File: src/rtl/wm8731_adc_capture.sv
// WM8731 ADC receive stage: generates BCLK/ADCLRC for a slave codec,
// deserialises left-justified 16+16 bit frames from ADCDAT and buffers
// the resulting {left, right} words in a FIFO that the bus pops one word
// per read.
module wm8731_adc_capture #(
   parameter int BCLK_DIV = 16,
   parameter int DEPTH    = 8,
   parameter int CNT_W    = 4
) (
   input  logic             clk,
   input  logic             rst_n,
   input  logic             en,
   output logic             adc_bclk,
   output logic             adc_lrc,
   input  logic             adc_dat,
   input  logic             rd_en,
   output logic [31:0]      rd_data,
   output logic             rd_valid,
   output logic             empty,
   output logic             full,
   output logic [CNT_W-1:0] count,
   output logic             ovf,
   input  logic             ovf_clr
);

   localparam int DIV_W = (BCLK_DIV > 1) ? $clog2(BCLK_DIV) : 1;
   localparam int AW    = (DEPTH > 1) ? $clog2(DEPTH) : 1;

   logic [DIV_W-1:0] div_cnt_r;
   logic             bclk_r;
   logic             lrc_r;
   logic [4:0]       bit_cnt_r;
   logic [31:0]      shift_r;
   logic             push_r;
   logic [31:0]      push_data_r;

   logic [31:0]      mem_r [DEPTH];
   logic [AW-1:0]    wr_ptr_r;
   logic [AW-1:0]    rd_ptr_r;
   logic [CNT_W-1:0] count_r;
   logic             empty_r;
   logic             full_r;
   logic [31:0]      rd_data_r;
   logic             rd_valid_r;
   logic             ovf_r;

   logic             wrap_s;
   logic             rise_tick_s;
   logic             fall_tick_s;
   logic [4:0]       bit_cnt_nxt_s;
   logic [31:0]      shift_nxt_s;
   logic             do_push_s;
   logic             do_pop_s;
   logic             overflow_s;
   logic [CNT_W-1:0] count_nxt_s;

   assign wrap_s        = (div_cnt_r == DIV_W'(BCLK_DIV - 1));
   assign rise_tick_s   = en & wrap_s & ~bclk_r;
   assign fall_tick_s   = en & wrap_s & bclk_r;
   assign bit_cnt_nxt_s = bit_cnt_r + 5'd1;
   assign shift_nxt_s   = {shift_r[30:0], adc_dat};

   // A pop needs data; a push needs room unless a pop frees a slot in the same cycle.
   assign do_pop_s   = rd_en & ~empty_r;
   assign do_push_s  = push_r & (~full_r | do_pop_s);
   assign overflow_s = push_r & full_r & ~do_pop_s;

   // Next fill level from the push/pop combination.
   always_comb begin
      count_nxt_s = count_r;
      case ({do_push_s, do_pop_s})
         2'b10:   count_nxt_s = count_r + CNT_W'(1);
         2'b01:   count_nxt_s = count_r - CNT_W'(1);
         default: count_nxt_s = count_r;
      endcase
   end

   // Bit-clock divider, frame counter, LR clock and serial shift register.
   always_ff @(posedge clk or negedge rst_n) begin
      if (!rst_n) begin
         div_cnt_r <= '0;
         bclk_r    <= 1'b0;
         lrc_r     <= 1'b1;
         bit_cnt_r <= 5'd0;
         shift_r   <= 32'd0;
      end else if (!en) begin
         // Disabling restarts the frame and throws away any partial word.
         div_cnt_r <= '0;
         bclk_r    <= 1'b0;
         lrc_r     <= 1'b1;
         bit_cnt_r <= 5'd0;
         shift_r   <= 32'd0;
      end else begin
         div_cnt_r <= wrap_s ? '0 : div_cnt_r + DIV_W'(1);
         if (wrap_s) begin
            bclk_r <= ~bclk_r;
         end
         if (fall_tick_s) begin
            bit_cnt_r <= bit_cnt_nxt_s;
            lrc_r     <= ~bit_cnt_nxt_s[4];
         end
         if (rise_tick_s) begin
            shift_r <= shift_nxt_s;
         end
      end
   end

   // Word completion: the last right-channel bit raises a push for one cycle.
   always_ff @(posedge clk or negedge rst_n) begin
      if (!rst_n) begin
         push_r      <= 1'b0;
         push_data_r <= 32'd0;
      end else begin
         push_r <= rise_tick_s & (bit_cnt_r == 5'd31);
         if (rise_tick_s && (bit_cnt_r == 5'd31)) begin
            push_data_r <= shift_nxt_s;
         end
      end
   end

   // FIFO storage; contents are qualified by the pointers so need no reset.
   always_ff @(posedge clk) begin
      if (do_push_s) begin
         mem_r[wr_ptr_r] <= push_data_r;
      end
   end

   // FIFO pointers, fill level, flags, read port and sticky overflow.
   always_ff @(posedge clk or negedge rst_n) begin
      if (!rst_n) begin
         wr_ptr_r   <= '0;
         rd_ptr_r   <= '0;
         count_r    <= '0;
         empty_r    <= 1'b1;
         full_r     <= 1'b0;
         rd_data_r  <= 32'd0;
         rd_valid_r <= 1'b0;
         ovf_r      <= 1'b0;
      end else begin
         if (do_push_s) begin
            wr_ptr_r <= wr_ptr_r + AW'(1);
         end
         if (do_pop_s) begin
            rd_ptr_r  <= rd_ptr_r + AW'(1);
            rd_data_r <= mem_r[rd_ptr_r];
         end
         rd_valid_r <= do_pop_s;
         count_r    <= count_nxt_s;
         empty_r    <= (count_nxt_s == CNT_W'(0));
         full_r     <= (count_nxt_s == CNT_W'(DEPTH));
         // A new overflow outranks a clear arriving in the same cycle.
         if (overflow_s) begin
            ovf_r <= 1'b1;
         end else if (ovf_clr) begin
            ovf_r <= 1'b0;
         end
      end
   end

   assign adc_bclk = bclk_r;
   assign adc_lrc  = lrc_r;
   assign rd_data  = rd_data_r;
   assign rd_valid = rd_valid_r;
   assign empty    = empty_r;
   assign full     = full_r;
   assign count    = count_r;
   assign ovf      = ovf_r;

endmodule
File: config.mk
export PLATFORM = ihp-sg13g2
export DESIGN_NAME = wm8731_adc_capture
export DESIGN_NICKNAME = d
export VERILOG_FILES = /design/src/rtl/wm8731_adc_capture.sv
export SDC_FILE = /design/constraint.sdc
export NUM_CORES = 1
export LEC_CHECK = 0
export BUFFER_PORTS_ARGS = -buffer_cell sg13g2_buf_2
export CAP_MARGIN = 20
export CORE_MARGIN = 20
export CORE_UTILIZATION = 45
export DETAILED_ROUTE_END_ITERATION = 10
export HOLD_SLACK_MARGIN = 0.08
export PLACE_DENSITY = 0.65
export SYNTH_ARGS = -nofsm -noshare
export SYNTH_HDL_FRONTEND = slang
export SYNTH_SLANG_ARGS = --single-unit
File: constraint.sdc
create_clock -name clk -period 3.5 [get_ports clk]
set_input_delay 0.525 -clock clk [delete_from_list [all_inputs] [get_ports clk]]
set_output_delay 0.525 -clock clk [all_outputs]
set_load 0.01 [all_outputs]
==> results_dict.tcl, run 1 <==
set metrics [dict create \
    startpoint "rd_en" \
    cts-htree-levels 3 \
    cpMostUsedCell "buf_1" \
    cpMaxStageDelayCell "a21oi_1" \
    drc 0 \
    overflow 0 \
    cp-end-kind "register" \
    synth_top_area_share_pct 59.9 \
    cts_setup_buffers 0 \
    synth-seq-cells 377 \
    dr.pass1.iters 7 \
    synthTopCellsByCount "dfrbpq_1, mux2_1, o21ai_1" \
    crit_path_max_incr_delay_ns 0.27 \
    pwr-share-seq_pct 53.8 \
    switching_share_pct 19.9 \
    final_nets 1740 \
    outcome "finished, final reports clean" \
    synth_cell_types 24 \
    relSlewSlack_pct 70.7 \
    startpoint_type "input port" \
    avgViaCountPerCell 5.82 \
    fmax_mhz 489 \
    drtIter0Drc 313 \
    crit_chain "buf_2 -> nand2_1 -> a21oi_1 -> buf_1 -> nand3_1 -> buf_1 -> buf_1 -> buf_1 -> mux2_1" \
    drv_fanout 0 \
    fin_tns_setup_ns 0 \
    worstMarginPinSlew_ns 0.735 \
    core_area_um2 67200 \
    irDropWorstVdd_v 0.00594 \
    final_area_um2 35400 \
    p_per_area_nw_per_um2 325 \
    area_growth_pct 14.8 \
    hp-start "rd_data[5]$_DFFE_PN0P_" \
    grt_usage_pct 6.85 \
    fin_crit_sh_pct 58.4 \
    clockRootBuffer "buf_8" \
    cts-hold-fix-buffers 0 \
    p_leak_nw 2220 \
    r2r-start "empty$_DFF_PN1_" \
    hold_ws_ns 0.277 \
    drive_above_1_share_pct 6.52 \
    drv_cap 0 \
    p_switching_mw 2.29 \
    synth_area_leaders "dfrbpq_1, mux2_1, o21ai_1" \
    rows 68 \
    synthFlopType "dfrbpq_1" \
    wl_per_cell_um 27.6 \
    antenna_found_initial 0 \
    num_vias 10100 \
    slew_viol_final 0 \
    dpl.hpwl_mm 34.7 \
    cts_buffers 57 \
    crit_arrival_ns 2.25 \
    rsz0062_at_grt "no" \
    drt_wl_total_mm 47.9 \
    post_synth_instance_area_um2 30900 \
    synth_top_area_cell "dfrbpq_1" \
    p_clk_share_pct 29.7 \
    clock_path_buffers 3 \
    io_pins 48 \
    cts_resized 0 \
    clk_latency_ns 0.33 \
    grt_pass1_wl_mm 73.6 \
    min_period_ns 2.04 \
    seq_area_frac_synth_pct 59.9 \
    power_frac_comb_pct 16.5 \
    critPathTopFamily "buffers and inverters" \
    worstPathRequired_ns 3.71 \
    yosysMostFrequentCell "dfrbpq_1" \
    worst-setup-path-type "in2reg" \
    antenna_left 0 \
    diodes 0 \
    clock_skew_ns 0.00975 \
    cts_tree "done" \
    place_area_um2 33000 \
    p_int_mw 9.21 \
    crit_fanout 7 \
    clkSlewWorstSetupHoldPaths_ns 0.03 \
    worst-path-buf-inv 5 \
    first_global_vias 10700 \
    numPortBuffers 47 \
    avgSynthCellArea_um2 23.1 \
    die-area_um2 91100 \
    setup_violations 0 \
    yosys_warnings 1 \
    finalHoldViolations 0 \
    grt_max_degree 9 \
    die_width_um 302 \
    die_h_um 302 \
    cts.sinks 377 \
    start_util_pct 45.9 \
    place_congestion 0.465 \
    tap_cells 0 \
    hold_class "reg2reg" \
    netlist_instances 1333 \
]
[stage by stage]
stage	util [%]	setup slack (ns)	cells	power [mW]
floorplan	-	2.09	1588	7.64
global placement	49.0	1.18	1675	8.13
detailed placement	49.0	1.13	1675	8.15
CTS	52.7	1.48	1734	11.6
global route	52.7	1.33	1734	11.9
finish	52.7	1.46	1734	11.5
[routing by layer]
| metal | wire length (µm) | vias up | track usage, % |
|---|---|---|---|
| Metal1 | - | 5491 | - |
| Metal2 | 25400 | 4527 | 16.1 |
| Metal3 | 22100 | 78 | 11.7 |
| Metal4 | 415 | 0 | 0 |
| Metal5 | 0 | - | 0 |
[registers in the layout, summed over array words and instances (netlist names), 3 cells and up]
signal and flops:
shift_r 31, div_cnt_r 4, mem_r 256, push_data_r 32
count 4, wr_ptr_r 3, rd_data 32, bit_cnt_r 5
rd_ptr_r 3
[path summary, 6_finish.rpt]
kind | to | slack, ns | depth (start not counted)
worst max-delay path | mem_r[0][10]$_DFFE_PP_ | 1.46 | 9
worst min-delay path | rd_data[5]$_DFFE_PN0P_ | 0.28 | 2
worst max register to register | mem_r[0][10]$_DFFE_PP_ | 1.51 | 8
worst min register to register | rd_data[5]$_DFFE_PN0P_ | 0.28 | 2
max in group asynchronous | push_data_r[7]$_DFFE_PN0P_ | 2.06 | 5
min in group asynchronous | rd_data[24]$_DFFE_PN0P_ | 0.48 | 1
[logic make-up (layout without fill, tap and decap cells)]
logic type,after synthesis,after routing,share of synthesized area (%)
mux,322,322,21.0
other cells,1,256,0.0235
compound gates,199,199,5.85
xor+xnor,20,20,0.941
buf+inv,140,286,4.73
simple gates,274,274,7.58
flops,377,377,59.9
[power by group through the flow]
stage	clock network, mW	registers (mW)	logic (mW)
final	3.42	6.19	1.90
after global routing	3.61	6.20	2.10
after CTS	3.47	6.19	1.92
after detailed placement	0	6.24	1.91
after global placement	0	6.24	1.89
after floorplan	0	6.23	1.41
[placed cells by master, fill, tap and decap left out, types with 2 or more instances in the layout]
cell type	n
and3_1	2
xor2_1	5
mux4_1	32
tiehi	256
a21oi_1	4
buf_1	163
buf_8	9
and4_1	3
nand2b_1	128
and2_1	14
dfrbpq_1	377
o21ai_1	195
nand3_1	11
mux2_1	290
nor2_1	3
inv_1	10
buf_2	54
xnor2_1	15
buf_16	49
nand4_1	7
nand2_1	101
nor2b_1	3
[layout make-up]
type / count / area, µm²
clock inverters: 1 / 5.44
inverters: 9 / 49.0
flip-flops and latches: 377 / 18500
fillers: 3497 / 31800
clock buffers: 58 / 2430
multi-input cells: 815 / 10900
tie cells: 256 / 1860
repair buffers: 218 / 1690
[tightest hold or removal path: stages (launching register included)]
cell      delay, ns
dfrbpq_1       0.17
nand2_1        0.03
o21ai_1        0.04
No activity file was read; power rests on OpenSTA's default activity.
==> inputs of run 2 (changes only) <==
==> constraint.sdc (replaced) <==
create_clock -name clk -period 1.9 [get_ports clk]
set_input_delay 0.285 -clock clk [delete_from_list [all_inputs] [get_ports clk]]
set_output_delay 0.285 -clock clk [all_outputs]
set_load 0.01 [all_outputs]
==> run 2 against run 1 <==
Cell area is 1.0% higher. Combinational power is 88% higher. First-iteration DRC count is 32% higher. Critical path depth is 2 lower. Sequential power is 84% higher.
==> results_dict.tcl, run 2 (same netlist as run 1, synthesis figures left out) <==
set metrics [dict create \
    outcome "finished, final reports clean" \
    fmax_mhz 642 \
    dp_slack_ns 0.202 \
    worst-path-buf-inv 3 \
    grt_usage_pct 7.07 \
    io_pins 48 \
    crit_arrival_ns 1.76 \
    numPortBuffers 47 \
    cpMaxStageDelayCell "a21oi_1" \
    hp-start "en" \
    fillers 3442 \
    crit_fanout 8 \
    rows 68 \
    clock_skew_ns 0.0107 \
    area_growth_pct 16.0 \
    slew_viol_final 0 \
    layout_common_cells "dfrbpq_1, mux2_1, tiehi" \
    num_vias 10200 \
    avgViaCountPerCell 5.81 \
    die_width_um 302 \
    pwr-share-seq_pct 53.6 \
    drc 0 \
    relSlewSlack_pct 85.3 \
    drv_cap 0 \
    crit_chain "nand2_1 -> a21oi_1 -> buf_2 -> nand4_1 -> buf_4 -> buf_1 -> mux2_1" \
    drt_wl_total_mm 49.1 \
    layout_commonest_cell "dfrbpq_1" \
    cts_buffers 57 \
    cts_setup_buffers 0 \
    core_area_um2 67200 \
    hold_ws_ns 0.157 \
    overflow 0 \
    wl_per_cell_um 28.0 \
    cts_tree "done" \
    drive_above_1_share_pct 8.49 \
    cts.sinks 377 \
    worstMarginPinSlew_ns 0.367 \
    min_period_ns 1.56 \
    startpoint_type "register" \
    clock_path_buffers 3 \
    grt_pass1_wl_mm 76.2 \
    p_switching_mw 4.29 \
    antenna_left 0 \
    p_per_area_nw_per_um2 596 \
    irDropWorstVdd_v 0.0100 \
    drtIter0Drc 414 \
    setup_violations 0 \
    worst-setup-path-type "reg2reg" \
    grt_max_degree 9 \
    place_congestion 0.463 \
    largest_reg_flops 256 \
    p_int_mw 17.0 \
    multi_input_area_um2 10900 \
    start_util_pct 45.9 \
    die-area_um2 91100 \
    switching_share_pct 20.1 \
    cp.depth 7 \
    diodes 0 \
    antenna_found_initial 0 \
    r2r-start "empty$_DFF_PN1_" \
    reg2regPathDepth 7 \
    final_nets 1762 \
    rsz0062_at_grt "no" \
    hold_class "in2reg" \
    crit_path_max_incr_delay_ns 0.30 \
    cts_resized 0 \
    drv_fanout 0 \
    tap_cells 0 \
    startpoint "empty$_DFF_PN1_" \
    clk_latency_ns 0.33 \
    clkSlewWorstSetupHoldPaths_ns 0.03 \
    power_frac_comb_pct 16.8 \
    die_h_um 302 \
    cts-htree-levels 3 \
    worstPathRequired_ns 2.11 \
    first_global_vias 11000 \
    hold_depth 2 \
    seq_area_um2 18500 \
    dpl.hpwl_mm 35.2 \
    dr.pass1.iters 5 \
    critPathTopFamily "buffers and inverters" \
    finalHoldViolations 0 \
    timing.final.ws_setup_ns 0.343 \
    p_leak_nw 2220 \
    clockRootBuffer "buf_8" \
    largest-register "mem_r" \
    cp-end-kind "register" \
    p_clk_share_pct 29.7 \
    fin_crit_sh_pct 82.0 \
    fin_tns_setup_ns 0 \
    cts-hold-fix-buffers 1 \
]
==> run 2: final timing paths <==
check,to,slack [ns]
worst max register to register,mem_r[5][29]$_DFFE_PP_,0.34
worst max-delay path,mem_r[5][29]$_DFFE_PP_,0.34
worst min register to register,rd_data[8]$_DFFE_PN0P_,0.28
min in group asynchronous,rd_data[26]$_DFFE_PN0P_,0.34
max in group asynchronous,rd_data[14]$_DFFE_PN0P_,1.12
worst min-delay path,div_cnt_r[1]$_DFF_PN0_,0.16
==> run 2: per-layer routing <==
metal,vias to the layer above,track usage [%],wire [µm]
Metal1,5540,-,-
Metal2,4603,17.0,26700
Metal3,53,11.8,22100
Metal4,0,0,354
Metal5,-,0,0
==> run 2: final cells by class <==
cell class,count,area share (%)
sequential,377,51.6
tie,256,5.19
clock buffer,58,6.81
multi-input combinational,815,30.5
timing repair buffer,240,5.71
clock inverter,1,0.0152
inverter,9,0.137
==> run 2: metrics by stage <==
step / total power, mW / cells / cell area, µm² / utilization (%)
6_report: 21.3 / 1756 / 35800 / 53.2
5_1_grt: 22.1 / 1756 / 35800 / 53.2
4_1_cts: 21.5 / 1756 / 35800 / 53.2
3_5_place_dp: 15.1 / 1696 / 33300 / 49.5
3_3_place_gp: 15.1 / 1696 / 33300 / 49.5
2_1_floorplan: 14.1 / 1588 / 32700 / -
==> run 2: worst reg2reg max path: stages (launching register included) <==
cell,delay (ns)
dfrbpq_1,0.18
nand2_1,0.08
a21oi_1,0.30
buf_2,0.19
nand4_1,0.15
buf_4,0.15
buf_1,0.21
mux2_1,0.18
==> run 2: power groups by stage <==
stage / clock, mW / sequential [mW] / combinational (mW)
after floorplan: 0 / 11.5 / 2.59
after global placement: 0 / 11.5 / 3.55
after detailed placement: 0 / 11.5 / 3.59
after CTS: 6.41 / 11.4 / 3.61
after global routing: 6.66 / 11.5 / 3.94
final: 6.33 / 11.4 / 3.58
==> inputs of run 3 (changes only) <==
--- a/config.mk
+++ b/config.mk
@@ -11,7 +11,7 @@
 export CORE_UTILIZATION = 45
 export DETAILED_ROUTE_END_ITERATION = 10
 export HOLD_SLACK_MARGIN = 0.08
-export PLACE_DENSITY = 0.65
+export PLACE_DENSITY = 0.68
 export SYNTH_ARGS = -nofsm -noshare
 export SYNTH_HDL_FRONTEND = slang
 export SYNTH_SLANG_ARGS = --single-unit
==> constraint.sdc (replaced) <==
create_clock -name clk -period 1.4 [get_ports clk]
set_input_delay 0.21 -clock clk [delete_from_list [all_inputs] [get_ports clk]]
set_output_delay 0.21 -clock clk [all_outputs]
set_load 0.01 [all_outputs]
==> run 3 against run 2 <==
Core utilization up 1.1 points. Routed wire length up 0.36%. Clock skew up 0.0037 ns. Die area unchanged. Non-clock buffer count up 34. Flip-flop and latch count unchanged. Maximum frequency up 25%. Register-to-register slack worse by 0.19 ns. Power up 37%. Critical endpoint is now rd_data[4]$_DFFE_PN0P_.
==> results_dict.tcl, run 3 (same netlist as run 1, synthesis figures left out) <==
set metrics [dict create \
    outcome "finished, final reports clean" \
    tap_cells 0 \
    die_h_um 302 \
    layout_commonest_cell "dfrbpq_1" \
    finalHoldViolations 0 \
    r2r_end "rd_data[4]$_DFFE_PN0P_" \
    num_vias 10300 \
    crit_arrival_ns 1.44 \
    drtIter0Drc 406 \
    grt_pass1_wl_mm 76.1 \
    clock_skew_ns 0.0144 \
    p_clk_share_pct 29.2 \
    switching_share_pct 20.1 \
    place_area_um2 34000 \
    wl_metal4_um 633 \
    wl_per_cell_um 27.5 \
    cpMostUsedCell "o21ai_1" \
    drt_wl_total_mm 49.3 \
    hold_class "in2async" \
    diodes 0 \
    antenna_left 0 \
    die_width_um 302 \
    pwr-share-seq_pct 53.0 \
    relSlewSlack_pct 85.0 \
    slew_viol_final 0 \
    dpl.hpwl_mm 36.2 \
    fmax_mhz 803 \
    power_frac_comb_pct 17.8 \
    antenna_found_initial 0 \
    drive_above_1_share_pct 10.6 \
    largest_reg_flops 256 \
    worstPathRequired_ns 1.60 \
    worstMarginPinSlew_ns 0.376 \
    die-area_um2 91100 \
    io_pins 48 \
    clkSlewWorstSetupHoldPaths_ns 0.03 \
    crit_fanout 8 \
    worst-setup-path-type "reg2reg" \
    min_period_ns 1.25 \
    cts.sinks 377 \
    fillers 3428 \
    final_nets 1796 \
    final_area_um2 36500 \
    startpoint_type "register" \
    worst-path-buf-inv 4 \
    cts_tree "done" \
    drv_cap 0 \
    cts_buffers 57 \
    r2r-start "rd_ptr_r[0]$_DFFE_PN0P_" \
    drc 0 \
    rows 68 \
    irDropWorstVdd_v 0.0273 \
    reg2regPathDepth 7 \
    clockRootBuffer "buf_8" \
    setup_violations 0 \
    grt_max_degree 9 \
    dr.pass1.iters 4 \
    largest-register "mem_r" \
    clk_latency_ns 0.33 \
    drv_fanout 0 \
    p_per_area_nw_per_um2 801 \
    area_growth_pct 18.4 \
    p_int_mw 23.4 \
    metal2Wirelength_mm 26.5 \
    grt_usage_pct 7.05 \
    overflow 0 \
    layout_common_cells "dfrbpq_1, mux2_1, tiehi" \
    p_switching_mw 5.88 \
    hold_ws_ns 0.177 \
    fin_crit_sh_pct 89.0 \
    clock_path_buffers 3 \
    start_util_pct 45.9 \
    metal3_length_mm 22.2 \
    cp-end-kind "register" \
    first_global_vias 11100 \
    crit_path_max_incr_delay_ns 0.24 \
    crit_chain "buf_4 -> buf_8 -> buf_2 -> buf_1 -> o21ai_1 -> mux4_1 -> o21ai_1" \
    p_leak_nw 2180 \
    numPortBuffers 47 \
    rsz0062_at_grt "no" \
    cpMaxStageDelayCell "dfrbpq_1" \
    cts-htree-levels 3 \
    avgViaCountPerCell 5.77 \
    core_area_um2 67200 \
    worst-r2r-setup-slack_ns 0.15 \
    critPathTopFamily "buffers and inverters" \
    place_congestion 0.461 \
]
-- run 3: area by class of cell --
| class | count | area, µm² | area share, % |
|---|---|---|---|
| Multi-Input combinational cell | 815 | 10900 | 29.9 |
| Sequential cell | 377 | 18500 | 50.5 |
| Inverter | 9 | 49.0 | 0.134 |
| Clock inverter | 1 | 5.44 | 0.0149 |
| Clock buffer | 58 | 2430 | 6.66 |
| Tie cell | 256 | 1860 | 5.08 |
| Timing Repair Buffer | 274 | 2810 | 7.68 |
-- run 3: worst max path at each step --
| stage | start | endpoint | slack, ns | depth (start not counted) |
|---|---|---|---|---|
| after CTS | rd_ptr_r[0]$_DFFE_PN0P_ | rd_data[3]$_DFFE_PN0P_ | 0.02 | 7 |
| after detailed placement | rd_en | mem_r[7][2]$_DFFE_PP_ | -0.09 | 8 |
| after global routing | empty$_DFF_PN1_ | rd_data[12]$_DFFE_PN0P_ | 0.03 | 7 |
| after floorplan | div_cnt_r[1]$_DFF_PN0_ | push_data_r[10]$_DFFE_PN0P_ | 0.26 | 8 |
| after global placement | rd_en | mem_r[7][3]$_DFFE_PP_ | -0.06 | 8 |
| final | rd_ptr_r[0]$_DFFE_PN0P_ | rd_data[4]$_DFFE_PN0P_ | 0.15 | 7 |
-- run 3: through the flow --
step	cells	setup TNS [ns]	util (%)	setup WS [ns]	power (mW)
floorplan	1588	0	-	0.264	19.1
global route	1790	0	54.3	0.0254	30.3
detailed placement	1727	-1.79	50.6	-0.0946	20.9
global placement	1724	-1.46	50.6	-0.0607	20.8
CTS	1789	0	54.3	0.0180	29.4
finish	1790	0	54.3	0.154	29.3
-- run 3: routing by layer --
metal   vias to the layer above  part of all wire (%)  GRT usage, %
Metal1                     5609                     -             -
Metal2                     4629                    54          16.9
Metal3                       87                    45          11.8
Metal4                        0                   1.3       0.00942
Metal5                        -                     0             0
-- run 3: what timing repair did --
| action | CTS | global route |
|---|---|---|
| setup buffers | 1 | 1 |
| hold buffers | 2 | 0 |
| gates resized for setup | 0 | 4 |
| pin swaps | 0 | 1 |
| endpoints found under the setup margin | 9 | 73 |
| endpoints found under the hold margin | 2 | 0 |
-- run 3: worst reg2reg max path, stage delays in order (launching register included) --
cell	delay, ns
dfrbpq_1	0.24
buf_4	0.16
buf_8	0.08
buf_2	0.12
buf_1	0.15
o21ai_1	0.09
mux4_1	0.20
o21ai_1	0.08
-- run 3: power groups by stage --
stage / Combinational, mW / Clock (mW) / Sequential, mW
CTS: 5.26 / 8.63 / 15.5
finish: 5.22 / 8.54 / 15.5
global route: 5.73 / 8.99 / 15.5
floorplan: 3.52 / 0 / 15.6
detailed placement: 5.24 / 0 / 15.6
global placement: 5.15 / 0 / 15.6
